## src/rtl/mem_port_arbiter_pkg.sv

```systemverilog
// Shared types and constants for the instruction/data memory port arbiter.
package mips_mem_pkg;

    localparam int WAIT_W   = 4;
    localparam int WAIT_MIN = 1;
    localparam int WAIT_MAX = 15;

    typedef enum logic [2:0] {
        IDLE,
        IF_ACC,
        D_ACC,
        IF_RESP,
        D_RESP
    } arb_state_t;

    typedef enum logic {
        FETCH,
        DATA
    } gnt_t;

endpackage

```

## src/rtl/mem_port_arbiter_if.sv

```systemverilog
// Request/response and memory-side bus of the memory port arbiter.
interface mem_port_arbiter_if #(
    parameter int ADDR_W = 30,
    parameter int DATA_W = 32
);
    logic              if_req;
    logic [ADDR_W-1:0] if_addr;
    logic [DATA_W-1:0] if_rdata;
    logic              if_valid;

    logic              d_req;
    logic              d_we;
    logic [ADDR_W-1:0] d_addr;
    logic [DATA_W-1:0] d_wdata;
    logic [3:0]        d_be;
    logic [DATA_W-1:0] d_rdata;
    logic              d_valid;

    logic              mem_en;
    logic              mem_we;
    logic [ADDR_W-1:0] mem_addr;
    logic [DATA_W-1:0] mem_wdata;
    logic [3:0]        mem_be;
    logic [DATA_W-1:0] mem_rdata;

    logic              stall;

    // Arbiter side.
    modport slave (
        input  if_req, if_addr, d_req, d_we, d_addr, d_wdata, d_be, mem_rdata,
        output if_rdata, if_valid, d_rdata, d_valid,
               mem_en, mem_we, mem_addr, mem_wdata, mem_be, stall
    );

    // Pipeline and memory side.
    modport master (
        output if_req, if_addr, d_req, d_we, d_addr, d_wdata, d_be, mem_rdata,
        input  if_rdata, if_valid, d_rdata, d_valid,
               mem_en, mem_we, mem_addr, mem_wdata, mem_be, stall
    );

endinterface

```

## src/rtl/mem_port_arbiter_wait_counter.sv

```systemverilog
// Loadable down-counter timing the fixed-latency memory access.
module arb_wait_counter
    import mips_mem_pkg::*;
(
    input  logic              clk,
    input  logic              rst_n,
    input  logic              load,
    input  logic [WAIT_W-1:0] load_val,
    input  logic              en,
    output logic              last
);

    logic [WAIT_W-1:0] count;

    always_ff @(posedge clk or negedge rst_n) begin
        if (!rst_n) begin
            count <= '0;
        end else if (load) begin
            count <= load_val;
        end else if (en && (count != '0)) begin
            count <= count - 1'b1;
        end
    end

    assign last = (count == WAIT_W'(1));

endmodule

```

## src/rtl/mem_port_arbiter.sv

```systemverilog
// Shares one single-port memory between instruction fetch and load/store.
// Optional single-entry fetch buffer enabled by defining ARB_FETCH_BUF_EN.
module mem_port_arbiter
    import mips_mem_pkg::*;
#(
    parameter int ADDR_W      = 30,
    parameter int DATA_W      = 32,
    parameter int WAIT_CYCLES = 1
)
(
    input  logic             clk,
    input  logic             rst_n,
    mem_port_arbiter_if.slave bus
);

    if ((WAIT_CYCLES < WAIT_MIN) || (WAIT_CYCLES > WAIT_MAX)) begin : g_bad_wait
        $error("mem_port_arbiter: WAIT_CYCLES must be within 1..15");
    end

    localparam logic [WAIT_W-1:0] WAIT_LD = WAIT_W'(WAIT_CYCLES);

    arb_state_t        state_q;
    gnt_t              last_gnt_q;
    logic [ADDR_W-1:0] addr_q;
    logic [DATA_W-1:0] wdata_q;
    logic [3:0]        be_q;
    logic              we_q;
    logic              mem_en_q;
    logic              mem_we_q;
    logic [DATA_W-1:0] if_rdata_q;
    logic [DATA_W-1:0] d_rdata_q;
    logic              if_valid_q;
    logic              d_valid_q;

    logic              d_wins;
    logic              grant_d;
    logic              grant_f;
    logic              fetch_hit;
    logic [DATA_W-1:0] hit_data;
    logic              cnt_load;
    logic              cnt_en;
    logic              cnt_last;

    // Data normally wins; fetch takes the turn right after a data grant.
    assign d_wins  = bus.d_req && !((last_gnt_q == DATA) && bus.if_req);
    assign grant_d = (state_q == IDLE) && d_wins;
    assign grant_f = (state_q == IDLE) && bus.if_req && !d_wins;

    assign cnt_load = grant_d || (grant_f && !fetch_hit);
    assign cnt_en   = (state_q == IF_ACC) || (state_q == D_ACC);

    arb_wait_counter u_wait (
        .clk      (clk),
        .rst_n    (rst_n),
        .load     (cnt_load),
        .load_val (WAIT_LD),
        .en       (cnt_en),
        .last     (cnt_last)
    );

`ifdef ARB_FETCH_BUF_EN
    logic [ADDR_W-1:0] buf_addr;
    logic [DATA_W-1:0] buf_data;
    logic              buf_valid;

    assign fetch_hit = buf_valid && (bus.if_addr == buf_addr);
    assign hit_data  = buf_data;

    always_ff @(posedge clk or negedge rst_n) begin
        if (!rst_n) begin
            buf_valid <= 1'b0;
            buf_addr  <= '0;
            buf_data  <= '0;
        end else if ((state_q == IF_ACC) && cnt_last) begin
            buf_valid <= 1'b1;
            buf_addr  <= addr_q;
            buf_data  <= bus.mem_rdata;
        end else if (grant_d && bus.d_we && (bus.d_addr == buf_addr)) begin
            buf_valid <= 1'b0;
        end
    end
`else
    assign fetch_hit = 1'b0;
    assign hit_data  = '0;
`endif

    always_ff @(posedge clk or negedge rst_n) begin
        if (!rst_n) begin
            state_q    <= IDLE;
            last_gnt_q <= FETCH;
            addr_q     <= '0;
            wdata_q    <= '0;
            be_q       <= '0;
            we_q       <= 1'b0;
            mem_en_q   <= 1'b0;
            mem_we_q   <= 1'b0;
            if_rdata_q <= '0;
            d_rdata_q  <= '0;
            if_valid_q <= 1'b0;
            d_valid_q  <= 1'b0;
        end else begin
            if_valid_q <= 1'b0;
            d_valid_q  <= 1'b0;
            case (state_q)
                IDLE: begin
                    if (grant_d) begin
                        state_q  <= D_ACC;
                        addr_q   <= bus.d_addr;
                        wdata_q  <= bus.d_wdata;
                        be_q     <= bus.d_we ? bus.d_be : 4'b0000;
                        we_q     <= bus.d_we;
                        mem_en_q <= 1'b1;
                        mem_we_q <= bus.d_we;
                    end else if (grant_f) begin
                        if (fetch_hit) begin
                            state_q    <= IF_RESP;
                            if_rdata_q <= hit_data;
                            if_valid_q <= 1'b1;
                        end else begin
                            state_q  <= IF_ACC;
                            addr_q   <= bus.if_addr;
                            be_q     <= '0;
                            we_q     <= 1'b0;
                            mem_en_q <= 1'b1;
                            mem_we_q <= 1'b0;
                        end
                    end
                end
                IF_ACC: begin
                    if (cnt_last) begin
                        state_q    <= IF_RESP;
                        if_rdata_q <= bus.mem_rdata;
                        if_valid_q <= 1'b1;
                        mem_en_q   <= 1'b0;
                    end
                end
                D_ACC: begin
                    if (cnt_last) begin
                        state_q   <= D_RESP;
                        if (!we_q) begin
                            d_rdata_q <= bus.mem_rdata;
                        end
                        d_valid_q <= 1'b1;
                        mem_en_q  <= 1'b0;
                        mem_we_q  <= 1'b0;
                        be_q      <= '0;
                    end
                end
                IF_RESP: begin
                    last_gnt_q <= FETCH;
                    state_q    <= IDLE;
                end
                D_RESP: begin
                    last_gnt_q <= DATA;
                    state_q    <= IDLE;
                end
                default: state_q <= IDLE;
            endcase
        end
    end

    assign bus.mem_en    = mem_en_q;
    assign bus.mem_we    = mem_we_q;
    assign bus.mem_addr  = addr_q;
    assign bus.mem_wdata = wdata_q;
    assign bus.mem_be    = be_q;
    assign bus.if_rdata  = if_rdata_q;
    assign bus.if_valid  = if_valid_q;
    assign bus.d_rdata   = d_rdata_q;
    assign bus.d_valid   = d_valid_q;
    assign bus.stall     = (bus.if_req & ~if_valid_q) | (bus.d_req & ~d_valid_q);

endmodule

```

## src/flat_wrapper.sv

```systemverilog
// flat-port wrapper written by rule: the top's interface ports become plain ports
module mem_port_arbiter_flat import mips_mem_pkg::*;
#(
    parameter int ADDR_W      = 30,
    parameter int DATA_W      = 32,
    parameter int WAIT_CYCLES = 1
)
  (clk, rst_n, bus_if_req, bus_if_addr, bus_d_req, bus_d_we, bus_d_addr, bus_d_wdata, bus_d_be, bus_mem_rdata, bus_if_rdata, bus_if_valid, bus_d_rdata, bus_d_valid, bus_mem_en, bus_mem_we, bus_mem_addr, bus_mem_wdata, bus_mem_be, bus_stall);
  mem_port_arbiter_if #(.ADDR_W(ADDR_W), .DATA_W(DATA_W)) bus_i ();
  input  logic clk;
  input  logic rst_n;
  input wire logic [$bits(bus_i.if_req)-1:0] bus_if_req;
  input wire logic [$bits(bus_i.if_addr)-1:0] bus_if_addr;
  input wire logic [$bits(bus_i.d_req)-1:0] bus_d_req;
  input wire logic [$bits(bus_i.d_we)-1:0] bus_d_we;
  input wire logic [$bits(bus_i.d_addr)-1:0] bus_d_addr;
  input wire logic [$bits(bus_i.d_wdata)-1:0] bus_d_wdata;
  input wire logic [$bits(bus_i.d_be)-1:0] bus_d_be;
  input wire logic [$bits(bus_i.mem_rdata)-1:0] bus_mem_rdata;
  output wire logic [$bits(bus_i.if_rdata)-1:0] bus_if_rdata;
  output wire logic [$bits(bus_i.if_valid)-1:0] bus_if_valid;
  output wire logic [$bits(bus_i.d_rdata)-1:0] bus_d_rdata;
  output wire logic [$bits(bus_i.d_valid)-1:0] bus_d_valid;
  output wire logic [$bits(bus_i.mem_en)-1:0] bus_mem_en;
  output wire logic [$bits(bus_i.mem_we)-1:0] bus_mem_we;
  output wire logic [$bits(bus_i.mem_addr)-1:0] bus_mem_addr;
  output wire logic [$bits(bus_i.mem_wdata)-1:0] bus_mem_wdata;
  output wire logic [$bits(bus_i.mem_be)-1:0] bus_mem_be;
  output wire logic [$bits(bus_i.stall)-1:0] bus_stall;
  assign bus_i.if_req = bus_if_req;
  assign bus_i.if_addr = bus_if_addr;
  assign bus_i.d_req = bus_d_req;
  assign bus_i.d_we = bus_d_we;
  assign bus_i.d_addr = bus_d_addr;
  assign bus_i.d_wdata = bus_d_wdata;
  assign bus_i.d_be = bus_d_be;
  assign bus_i.mem_rdata = bus_mem_rdata;
  assign bus_if_rdata = bus_i.if_rdata;
  assign bus_if_valid = bus_i.if_valid;
  assign bus_d_rdata = bus_i.d_rdata;
  assign bus_d_valid = bus_i.d_valid;
  assign bus_mem_en = bus_i.mem_en;
  assign bus_mem_we = bus_i.mem_we;
  assign bus_mem_addr = bus_i.mem_addr;
  assign bus_mem_wdata = bus_i.mem_wdata;
  assign bus_mem_be = bus_i.mem_be;
  assign bus_stall = bus_i.stall;
  mem_port_arbiter #(.ADDR_W(ADDR_W), .DATA_W(DATA_W), .WAIT_CYCLES(WAIT_CYCLES)) u_core (.clk(clk), .rst_n(rst_n), .bus(bus_i));
endmodule
```

## config.mk

```make
export PLATFORM = asap7
export DESIGN_NAME = mem_port_arbiter_flat
export DESIGN_NICKNAME = d
export VERILOG_FILES = /design/src/rtl/mem_port_arbiter_pkg.sv /design/src/rtl/mem_port_arbiter_if.sv /design/src/rtl/mem_port_arbiter_wait_counter.sv /design/src/rtl/mem_port_arbiter.sv /design/src/flat_wrapper.sv
export SDC_FILE = /design/constraint.sdc
export NUM_CORES = 1
export LEC_CHECK = 0
export ABC_AREA = 1
export BUFFER_PORTS_ARGS = -buffer_cell BUFx2_ASAP7_75t_R
export CORE_ASPECT_RATIO = 0.75
export CORE_MARGIN = 1.5
export CORE_UTILIZATION = 55
export CORNER = TC
export CTS_BUF_LIST = BUFx8_ASAP7_75t_R
export CTS_CLUSTER_DIAMETER = 10
export CTS_CLUSTER_SIZE = 10
export DETAILED_ROUTE_END_ITERATION = 6
export PLACE_DENSITY = 0.85
export SLEW_MARGIN = 20
export SYNTH_ARGS = -nofsm -noshare
export SYNTH_HDL_FRONTEND = slang
export SYNTH_SLANG_ARGS = --single-unit
export TNS_END_PERCENT = 5
```

## constraint.sdc

```tcl
# times in ps, capacitances in fF
create_clock -name clk -period 650 [get_ports clk]
set_clock_uncertainty 10 [all_clocks]
set_input_delay 32.5 -clock clk [delete_from_list [all_inputs] [get_ports clk]]
set_output_delay 32.5 -clock clk [all_outputs]
set_load 3 [all_outputs]
```

## asap7_excerpts/config.mk

```make
# Some lines of asap7/config.mk
# The design's config.mk overrides what is set with ?=.
export DONT_USE_CELLS          = *x1p*_ASAP7* *xp*_ASAP7*
export DONT_USE_CELLS          += SDF* ICG*
export PLACE_DENSITY ?= 0.60
export MIN_ROUTING_LAYER       ?= M2
export MIN_CLK_ROUTING_LAYER   ?= M4
export MAX_ROUTING_LAYER       ?= M7
```

## asap7_excerpts/tech.lef

```lef
# Some lines of asap7/lef/asap7_tech_1x_201209.lef
LAYER M2
  TYPE ROUTING ;
  DIRECTION HORIZONTAL ;
  WIDTH 0.018 ;
  PITCH 0.045 0.036 ;
END M2
LAYER M3
  TYPE ROUTING ;
  DIRECTION VERTICAL ;
  PITCH 0.036 ;
  WIDTH 0.018 ;
END M3
LAYER M4
  TYPE ROUTING ;
  DIRECTION HORIZONTAL ;
  PITCH 0.048 ;
  WIDTH 0.024 ;
END M4
LAYER M5
  TYPE ROUTING ;
  DIRECTION VERTICAL ;
  PITCH 0.048 ;
  WIDTH 0.024 ;
END M5
LAYER M6
  TYPE ROUTING ;
  DIRECTION HORIZONTAL ;
  PITCH 0.064 ;
  WIDTH 0.032 ;
END M6
LAYER M7
  TYPE ROUTING ;
  DIRECTION VERTICAL ;
  PITCH 0.064 ;
  WIDTH 0.032 ;
  TYPE ROUTING ;
  DIRECTION VERTICAL ;
END M7
# Some lines of asap7/lef/asap7sc7p5t_28_R_1x_220121a.lef
SITE asap7sc7p5t
  CLASS CORE ;
  SIZE 0.054 BY 0.270 ;
END asap7sc7p5t
```

## asap7_excerpts/setRC.tcl

```tcl
# Some lines of asap7/setRC.tcl
# Resistance in kohm and capacitance in fF, per um of wire. Final timing uses extracted values instead.
set_layer_rc -layer M2 -resistance 4.62311E-02 -capacitance 1.84542E-01
set_layer_rc -layer M3 -resistance 3.63251E-02 -capacitance 1.53955E-01
set_layer_rc -layer M4 -resistance 2.03083E-02 -capacitance 1.89434E-01
set_layer_rc -layer M5 -resistance 1.93005E-02 -capacitance 1.71593E-01
set_layer_rc -layer M6 -resistance 1.18619E-02 -capacitance 1.76146E-01
set_layer_rc -layer M7 -resistance 1.25311E-02 -capacitance 1.47030E-01
set_wire_rc -signal -resistance 3.23151E-02 -capacitance 1.73323E-01
set_wire_rc -clock -resistance 5.13971E-02 -capacitance 1.44549E-01
```

## asap7_excerpts/cells.lib

```liberty
/* Parts of the Liberty data used for synthesis and timing (excerpt, values as in the source). It
   holds, for a selection of cell families, the type with the most total area after synthesis. Some
   cells of the worst setup path after synthesis are included. Delay tables are given for some arcs
   of that path. Units and nominal conditions, the same in each file, are given once. Other cells,
   attributes and tables are omitted. */
/* asap7/lib/NLDM/asap7sc7p5t_AO_RVT_TT_nldm_211120.lib.gz */
library (asap7sc7p5t_AO_RVT_TT_nldm_211120) {
  delay_model : table_lookup;
  capacitive_load_unit (1,ff);
  leakage_power_unit : "1pW";
  time_unit : "1ps";
  voltage_unit : "1V";
  nom_temperature : 25;
  nom_voltage : 0.7;
  operating_conditions (PVT_0P7V_25C) {
    process : 1;
    temperature : 25;
    voltage : 0.7;
  }
  cell (AO21x1_ASAP7_75t_R) {
    area : 0.08748;
    leakage_power () {
      value : 121.333;
    }
    pin (Y) {
      direction : output;
      function : "(A1 * A2) + (B)";
    }
    pin (A1) {
      direction : input;
      capacitance : 0.556025;
    }
    pin (A2) {
      direction : input;
      capacitance : 0.57002;
    }
    pin (B) {
      direction : input;
      capacitance : 0.570737;
    }
  }
}
/* asap7/lib/NLDM/asap7sc7p5t_INVBUF_RVT_TT_nldm_220122.lib.gz */
library (asap7sc7p5t_INVBUF_RVT_TT_nldm_211120) {
  cell (INVx1_ASAP7_75t_R) {
    area : 0.04374;
    leakage_power () {
      value : 51.1588;
    }
    pin (Y) {
      direction : output;
      function : "!A";
    }
    pin (A) {
      direction : input;
      capacitance : 0.619928;
    }
  }
}
/* asap7/lib/NLDM/asap7sc7p5t_SEQ_RVT_TT_nldm_220123.lib */
library (asap7sc7p5t_SEQ_RVT_TT_nldm_220123) {
  cell (DFFASRHQNx1_ASAP7_75t_R) {
    area : 0.37908;
    leakage_power () {
      value : 288.555;
    }
    pin (QN) {
      direction : output;
      function : "IQN";
    }
    pin (CLK) {
      direction : input;
      capacitance : 0.462899;
    }
    pin (D) {
      direction : input;
      capacitance : 0.561679;
    }
    pin (RESETN) {
      direction : input;
      capacitance : 0.73979;
    }
    pin (SETN) {
      direction : input;
      capacitance : 1.07945;
    }
    ff (IQN,IQNN) {
      clear : "!SETN";
      clocked_on : "CLK";
      next_state : "!D";
      preset : "!RESETN";
    }
  }
}
/* asap7/lib/NLDM/asap7sc7p5t_SIMPLE_RVT_TT_nldm_211120.lib.gz */
library (asap7sc7p5t_SIMPLE_RVT_TT_nldm_211120) {
  lu_table_template (delay_template_7x7_x1) {
    variable_1 : input_net_transition;
    variable_2 : total_output_net_capacitance;
  }
  cell (NAND2x2_ASAP7_75t_R) {
    area : 0.1458;
    leakage_power () {
      value : 182.471;
    }
    pin (Y) {
      direction : output;
      function : "(!A) + (!B)";
      timing () {
        related_pin : "B";
        timing_sense : negative_unate;
        timing_type : combinational;
        cell_fall (delay_template_7x7_x1) {
          index_1 ("5, 10, 20, 40, 80, 160, 320");
          index_2 ("1.44, 2.88, 5.76, 11.52, 23.04, 46.08, 92.16");
          values ( \
            "6.6907, 8.81824, 12.998, 21.2762, 37.8452, 70.8431, 136.907", \
            "8.28015, 10.4692, 14.6821, 22.9604, 39.4887, 72.4821, 138.552", \
            "10.3667, 13.2746, 17.8812, 26.0806, 42.7069, 75.7396, 141.691", \
            "13.0418, 17.0663, 23.338, 32.9277, 49.4609, 82.2981, 148.243", \
            "16.1875, 21.5632, 30.1308, 43.3229, 62.8955, 95.7651, 161.889", \
            "19.5109, 26.8865, 38.7054, 56.6255, 83.0097, 122.877, 189.065", \
            "21.7025, 32.0302, 47.9906, 72.6383, 109.152, 162.403, 242.43" \
          );
        }
      }
    }
    pin (A) {
      direction : input;
      capacitance : 1.92205;
    }
    pin (B) {
      direction : input;
      capacitance : 2.03952;
    }
  }
  cell (NOR2x1_ASAP7_75t_R) {
    area : 0.08748;
    leakage_power () {
      value : 82.0628;
    }
    pin (Y) {
      direction : output;
      function : "(!A * !B)";
    }
    pin (A) {
      direction : input;
      capacitance : 1.00136;
    }
    pin (B) {
      direction : input;
      capacitance : 1.01718;
    }
  }
  cell (NOR2x2_ASAP7_75t_R) {
    area : 0.1458;
    pin (Y) {
      direction : output;
      function : "(!A * !B)";
      timing () {
        related_pin : "B";
        timing_sense : negative_unate;
        timing_type : combinational;
        cell_fall (delay_template_7x7_x1) {
          index_1 ("5, 10, 20, 40, 80, 160, 320");
          index_2 ("1.44, 2.88, 5.76, 11.52, 23.04, 46.08, 92.16");
          values ( \
            "7.57852, 10.0167, 14.8267, 24.2517, 43.0262, 80.4816, 155.398", \
            "9.17407, 11.6296, 16.5004, 25.9813, 44.7766, 82.1907, 157.094", \
            "11.8038, 14.945, 20.0166, 29.4381, 48.2054, 85.619, 160.568", \
            "15.4181, 19.7415, 26.3428, 36.6075, 55.2911, 92.6431, 167.442", \
            "20.3562, 26.1443, 35.2838, 48.8873, 69.9344, 107.437, 181.927", \
            "27.1927, 35.0518, 47.4939, 66.1956, 94.2054, 136.107, 210.979", \
            "36.7279, 47.3142, 63.9741, 89.743, 127.333, 184.934, 269.099" \
          );
        }
      }
    }
    pin (A) {
      direction : input;
      capacitance : 1.93079;
    }
    pin (B) {
      direction : input;
      capacitance : 2.05083;
    }
  }
}
```

Word level (Yosys, flattened, before mapping):

Index checks and enable logic that the tools add are counted.
Widths: inputs -> output; s select.

* register bits: 143
* output and inout port bits: 135

* bitwise operators: 6
* reductions and logical operators: 25
* equal/unequal tests: 9
* multiplexer cells: 25
* $add $sub $neg: 1

Operators by type and width (number)
* $mux 30: 2
* $mux 4: 6
* $mux 3: 4
* $reduce_and 3->1: 4
* $reduce_bool 2->1: 5
* $pmux 3 s3: 1
* $mux 1: 8
* $pmux 4 s2: 1
* $eq 3x2->1 const B: 2
* $logic_and 1x1->1: 6
* $ne 2x1->1 const B: 3
* $pmux 1 s2: 3
* $reduce_and 2->1: 3
* $eq 4x1->1 const B: 1
* $reduce_bool 4->1: 1
* $sub 4x1->4 const B: 1
* $eq 3x1->1 const B: 1
* $eq 3x3->1 const B: 1
* $logic_not 3->1: 1
* $ne 3x1->1 const B: 1
* $not 1->1: 3
* $and 1x1->1: 2
* $logic_not 1->1: 2
* $logic_or 1x1->1: 2
* 2 further kinds: 2

Logic depth before layout (Yosys ltp):

* depth in word-level cells: 8
* gate-level depth with buffers: 9

Modules after synthesis:

A second synthesis with hierarchy kept.

* cells, all modules: 754
* area, all modules: 108.767 um2

By module, submodules not included
* mem_port_arbiter: area each 103.839 um2, sequential area each 52.692 um2, instances 1, cells each 717
* arb_wait_counter: area each 4.928 um2, sequential area each 1.516 um2, instances 1, cells each 37

Worst setup path before layout:

Ideal clock, no wire load.

* path type: register to register
* from: register u_core.u_wait.count[1]
* to: register u_core.d_rdata_q[10] (netlist: u_core.bus.d_rdata[10])
* path slack: 379.7 ps
* required time: 618.8 ps
* data arrival time: 239.0 ps
* clock period less this slack: 270.3 ps
* stages on the path, launching flop included: 9
* cells stage by stage: DFFASRHQNx1 > INVx2 > NOR2x2 > NAND2x2 > NOR2x2 > NAND2x2 > BUFx12f > NAND2x2 > NAND2x2

* cells in the longest elaborated chain, start to end: 2

RTL lines
* start, declared: RTL line mem_port_arbiter_wait_counter.sv:13 `logic [WAIT_W-1:0] count;`
* start signal, assigned: RTL line mem_port_arbiter_wait_counter.sv:19 `count <= load_val;`
* start signal, assigned: RTL line mem_port_arbiter_wait_counter.sv:21 `count <= count - 1'b1;`
* $eq 4x1->1: RTL line mem_port_arbiter_wait_counter.sv:25 `assign last = (count == WAIT_W'(1));`
* $reduce_and 3->1 (no source line)
* end signal, assigned: RTL line mem_port_arbiter.sv:141 `d_rdata_q <= bus.mem_rdata;`
* end, declared: RTL line mem_port_arbiter.sv:31 `logic [DATA_W-1:0] d_rdata_q;`

Every way passes these cells.
A chain may end at the register's enable or synchronous reset.

Worst setup path in the final report:

* from: register u_core.state_q[0]
* to: register u_core.addr_q[2] (netlist: u_core.bus.mem_addr[2])

* cells in the longest elaborated chain, start to end: 5
* elaborated cells on any way between the ends: 7

RTL lines
* start, declared: RTL line mem_port_arbiter.sv:22 `arb_state_t state_q;`
* start signal, assigned: RTL line mem_port_arbiter.sv:89 `state_q <= IDLE;`
* start signal, assigned: RTL line mem_port_arbiter.sv:107 `state_q <= D_ACC;`
* start signal, assigned: RTL line mem_port_arbiter.sv:116 `state_q <= IF_RESP;`
* $logic_not 3->1 *: RTL line mem_port_arbiter.sv:46, mem_port_arbiter.sv:47, mem_port_arbiter.sv:104
* $logic_and 1x1->1 (2 in a row): RTL line mem_port_arbiter.sv:47 `assign grant_f = (state_q == IDLE) && bus.if_req && !d_wins;`
* $reduce_bool 2->1 (no source line)
* $reduce_and 2->1 (no source line)
* end signal, assigned: RTL line mem_port_arbiter.sv:108 `addr_q <= bus.d_addr;`
* end signal, assigned: RTL line mem_port_arbiter.sv:121 `addr_q <= bus.if_addr;`
* end, declared: RTL line mem_port_arbiter.sv:24 `logic [ADDR_W-1:0] addr_q;`

Mark *: on every way between the ends. The rest lies on a longest branch, timed or not.

Use of the excerpt's cells after synthesis:

Instances and area
* DFFASRHQNx1: number 143, total area 54.208 um2
* NAND2x2: number 64, total area 9.331 um2
* INVx1: number 146, total area 6.386 um2
* NOR2x1: number 71, total area 6.211 um2
* AO21x1: number 67, total area 5.861 um2
* NOR2x2: number 5, total area 0.729 um2
* other types (22): number 223, total area 24.699 um2
* total: number 719, total area 107.425 um2

Cell delays on the worst setup path before layout:

Ideal clock, no wire load.

* path type: register to register
* launch clock arrival: 0.0 ps

Arcs
* DFFASRHQNx1: arc CLK -> QN, transitions rise -> fall, slew at the input 0.0 ps, fanout 5, load 5.20 fF, cell delay 76.3 ps, output arrival 76.3 ps
* INVx2: arc A -> Y, transitions fall -> rise, slew at the input 52.9 ps, fanout 1, load 2.05 fF, cell delay 19.0 ps, output arrival 95.3 ps
* NOR2x2: arc B -> Y, transitions rise -> fall, slew at the input 21.7 ps, fanout 1, load 2.04 fF, cell delay 13.5 ps, output arrival 108.8 ps
* NAND2x2: arc B -> Y, transitions fall -> rise, slew at the input 13.6 ps, fanout 5, load 7.33 fF, cell delay 23.7 ps, output arrival 132.4 ps
* NOR2x2: arc B -> Y, transitions rise -> fall, slew at the input 39.0 ps, fanout 3, load 3.61 fF, cell delay 21.2 ps, output arrival 153.6 ps
* NAND2x2: arc B -> Y, transitions fall -> rise, slew at the input 24.1 ps, fanout 5, load 9.01 fF, cell delay 30.8 ps, output arrival 184.4 ps
* BUFx12f: arc A -> Y, transitions rise -> rise, slew at the input 49.7 ps, fanout 10, load 20.38 fF, cell delay 32.9 ps, output arrival 217.3 ps
* NAND2x2: arc B -> Y, transitions rise -> fall, slew at the input 22.1 ps, fanout 1, load 2.04 fF, cell delay 11.9 ps, output arrival 229.2 ps
* NAND2x2: arc B -> Y, transitions fall -> rise, slew at the input 14.8 ps, fanout 1, load 0.56 fF, cell delay 9.8 ps, output arrival 239.0 ps

* data arrival time: 239.0 ps
* required time: 618.8 ps
* path slack: 379.7 ps

==> run summary <==
The clock reaches the later pin of the worst-skew pair after 63 ps. Total overflow reported by the global router: 0. The tools report the number of hold violations in the final report as 0.

The congestion estimate from routability-driven global placement came to 0.560. The number of vias per cell is 6.17, and the fraction of registers with async set or reset after synthesis is 100%. The cell area that synthesis handed to floorplanning was 107 um^2. The tools report the critical path data arrival time as 491 ps. The final max-slew violation count came out at 0. The peak supply drop was 4790 uV; the number of buffers added on ports was 267.

The logs give 191 um^2 for the area of the core and 719 for the cell count after synthesis. Summing over every cut layer, the via total after detailed routing is 8926. Once placement completed, the tool counted placed cells totaling 1184. In this run the register-to-register setup slack is 206 ps. The tools report the CTS H-tree depth as 4. STA classifies the critical path startpoint as a flop. The placed instances occupy a cell area of 132 um^2. Yosys attributes the largest share of cell area to DFFASRHQNx1, NAND2x2, INVx1. The run finished with clean final reports. In this run the worst hold path is classified as primary input to flop.

Post-CTS clock slew at the launch and capture registers of the worst setup and hold paths: 19 ps. The cell taking the most area after synthesis was DFFASRHQNx1. Entering global routing, the biggest net connects 110 pins. The height of the die came out at 15.1 um.

The endpoint identified for the worst register-to-register timing path is u_core.bus.mem_addr[2]$_DFFE_PN0P_. After detailed routing, the average wire length per cell comes to 1.98 um. For this design the static power due to leakage is 102 nW. Relative slew slack: 37.7%. The post-route non-filler standard cell count came out at 1447.

The startpoint identified for the worst hold timing path is bus_mem_rdata[3]. The tools report the terminating pin of the worst hold path as u_core.bus.d_rdata[3]$_DFFE_PN0P_. Once detail routing completed, the nets flagged for antenna violations numbered 0. Derived from the worst setup path, the maximum achievable clock frequency is 2250 MHz. The share of the clock period used by the worst path came out at 68.3%. Among all cell types in the netlist, the one instantiated most often is INVx1. Area overhead of the layout relative to synthesis: 43.6%. The tree is rooted in a BUFx8.

The post-synthesis area per instance came out at 0.149 um^2. The run gives 167 as the initial DRC count. After synthesis, the largest area contributor takes up 50.5% of total cell area.

Setup violations remaining at the end of the flow were counted as 0. Number of rows in the core area: 44. The logs give 776 for the fill cell instance count of the final layout and 268 for the I/O pin total. For the pin with the worst max-slew slack, the measured transition is 199 ps. Setup slack on the critical path of the routed design comes to 206 ps.

STA puts the critical path data required time at 697 ps. The detailed-router iteration count before antenna repair is 4, and the horizontal extent of the die is 19.1 um. For the via count of the first global-routing pass, the log shows 8585.

For the reported max-cap violation count, the log shows 0. The worst setup path is of the flop to flop kind. The clock drives 143 sinks. The cell area power density is 10500 nW/um^2. For the number of antenna cells inserted, the log shows 0. Setup repair after global routing left no endpoint under its margin. For the total routed wirelength, the log shows 2860 um. TritonCTS built the clock tree. The number of cells on the worst reg-to-reg path is 7.

The area of the die was 289 um^2; the total length of routed M4 wires was 466 um. For this run, the post-layout net count is 1479. Before CTS, the worst setup slack after placement is 245 ps.

Post-synthesis cell type count: 28. The worst register-to-register path begins at u_core.state_q[0]$_DFFE_PN0P_. The post-route netlist has 45.4% of its cells at a drive strength greater than 1. Total half-perimeter wirelength after legalization and detailed placement: 1850 um.

Summing all non-filler instances in the final layout gives an area of 154 um^2. The sum of routed wire segments on M2 came out at 893 um. The shortest clock period the worst path allows after layout was 444 ps. The number of buffers created by CTS is 17, and the count of state elements after synthesis is 143. For the final routed database, the setup TNS stands at 0 ps. In the global route stage, overall resource usage came out at 11.8%. For this run, design rule violations remaining after detail routing come to 0. By count the netlist is led by INVx1, DFFASRHQNx1, NOR2x1. The first global-routing pass estimated 4400 um of wire. The worst-path maximum fanout is 35, and the sequential cell area fraction in the yosys report is 50.5%. STA classifies the critical path endpoint as a flop. Along the worst hold path, the cell count comes to 4.

Once the floorplan was initialized, standard cells occupied 56.2% of the core. For this run, the leading register cell type out of synthesis is DFFASRHQNx1. The total of warnings raised by yosys is 1. Detailed routing placed a total of 1370 um of wire on M3. The maximum number of buffers from clock root to sink is 2.
==> critical path, cell delays in order (launching register included) <==
cell and delay (ps):
DFFASRHQNx1 102, NAND2x2 42, NOR2x2 21, NAND2x2 60, INVx2 102, NOR2x1 34, OAI22x1 20, BUFx2 26
==> metrics by stage <==
step	hold slack, ps	power, mW	utilization, %
2_1_floorplan	1.34	1.15	-
3_3_place_gp	40.2	1.32	69.1
3_5_place_dp	40.6	1.33	69.1
4_1_cts	0.0933	1.61	80.6
5_1_grt	0.0429	1.67	80.7
6_report	0.784	1.62	80.7
==> timing repair <==
| action | CTS | global route |
|---|---|---|
| setup buffers | 0 | 0 |
| hold buffers | 227 | 4 |
| setup endpoints to repair | 0 | 0 |
| hold endpoints to repair | 164 | 4 |
| resized for setup | 0 | 0 |
==> power breakdown <==
part | internal [mW] | total, mW | switching [mW]
clock | 0.103 | 0.219 | 0.116
sequential | 0.428 | 0.507 | 0.0786
combinational | 0.360 | 0.893 | 0.533
total | 0.891 | 1.62 | 0.727
==> cell usage in the layout, fill, tap and decap left out, types with 34 or more instances in the layout <==
master | netlist | routed
NAND2x2 | 64 | 64
INVx1 | 146 | 146
AND3x1 | 34 | 34
NAND2x1 | 51 | 51
DFFASRHQNx1 | 143 | 143
TIEHIx1 | 1 | 143
BUFx2 | 14 | 497
AO21x1 | 67 | 67
OAI21x1 | 41 | 41
NOR2x1 | 71 | 71
==> kinds of logic (layout without fill, tap and decap cells) <==
| logic type | Yosys count | after routing | share of synthesized area [%] |
|---|---|---|---|
| AND/OR/NAND/NOR | 235 | 235 | 23.7 |
| buffers and inverters | 191 | 689 | 10.4 |
| AO/OA/AOI/OAI | 147 | 147 | 15.1 |
| flip-flops | 143 | 143 | 50.5 |
| XOR/XNOR | 2 | 2 | 0.299 |
| other | 1 | 143 | 0.0407 |
==> sequential cells by signal, indices dropped and copies added (netlist names) <==
signal,cells
u_core.bus.mem_addr,30
u_core.bus.mem_be,4
u_core.bus.mem_wdata,32
u_core.u_wait.count,4
u_core.bus.mem_en,1
u_core.we_q,1
u_core.bus.d_valid,1
u_core.bus.if_valid,1
u_core.last_gnt_q,1
u_core.bus.if_rdata,32
u_core.bus.d_rdata,32
u_core.state_q,3
u_core.bus.mem_we,1
==> cell type report <==
cell class / instances / area, um^2 / area share (%)
Tie cell: 143 / 6.25 / 4.05
Sequential cell: 143 / 54.2 / 35.1
Inverter: 152 / 6.79 / 4.40
Clock buffer: 17 / 2.97 / 1.93
Clock inverter: 15 / 2.39 / 1.55
Timing Repair Buffer: 505 / 37.1 / 24.1
Tap cell: 88 / 2.57 / 1.66
Multi-Input combinational cell: 384 / 42.0 / 27.2
==> worst max-delay path by stage <==
| stage | endpoint | cells past startpoint | slack, ps | from |
|---|---|---|---|---|
| after detailed placement | u_core.bus.mem_addr[27]$_DFFE_PN0P_ | 6 | 245 | u_core.state_q[0]$_DFFE_PN0P_ |
| after CTS | u_core.bus.mem_addr[1]$_DFFE_PN0P_ | 7 | 218 | u_core.state_q[0]$_DFFE_PN0P_ |
| after floorplan | u_core.bus.d_rdata[10]$_DFFE_PN0P_ | 8 | 380 | u_core.u_wait.count[1]$_DFFE_PN0P_ |
| after global routing | u_core.bus.mem_addr[13]$_DFFE_PN0P_ | 7 | 195 | u_core.state_q[0]$_DFFE_PN0P_ |
| after global placement | u_core.bus.if_rdata[2]$_DFFE_PN0P_ | 5 | 250 | u_core.state_q[1]$_DFFE_PN0P_ |
| final | u_core.bus.mem_addr[2]$_DFFE_PN0P_ | 7 | 206 | u_core.state_q[0]$_DFFE_PN0P_ |
==> per-layer routing <==
layer  vias up  track usage (%)  part of all wire, %
M1        3309                -                    -
M2        4612             25.8                   31
M3         849             23.7                   48
M4         156             5.33                   16
M5           0             3.19                  4.6
M6           0                0                    0
M7           -                0                    0
No activity file was read; power rests on OpenSTA's default activity.
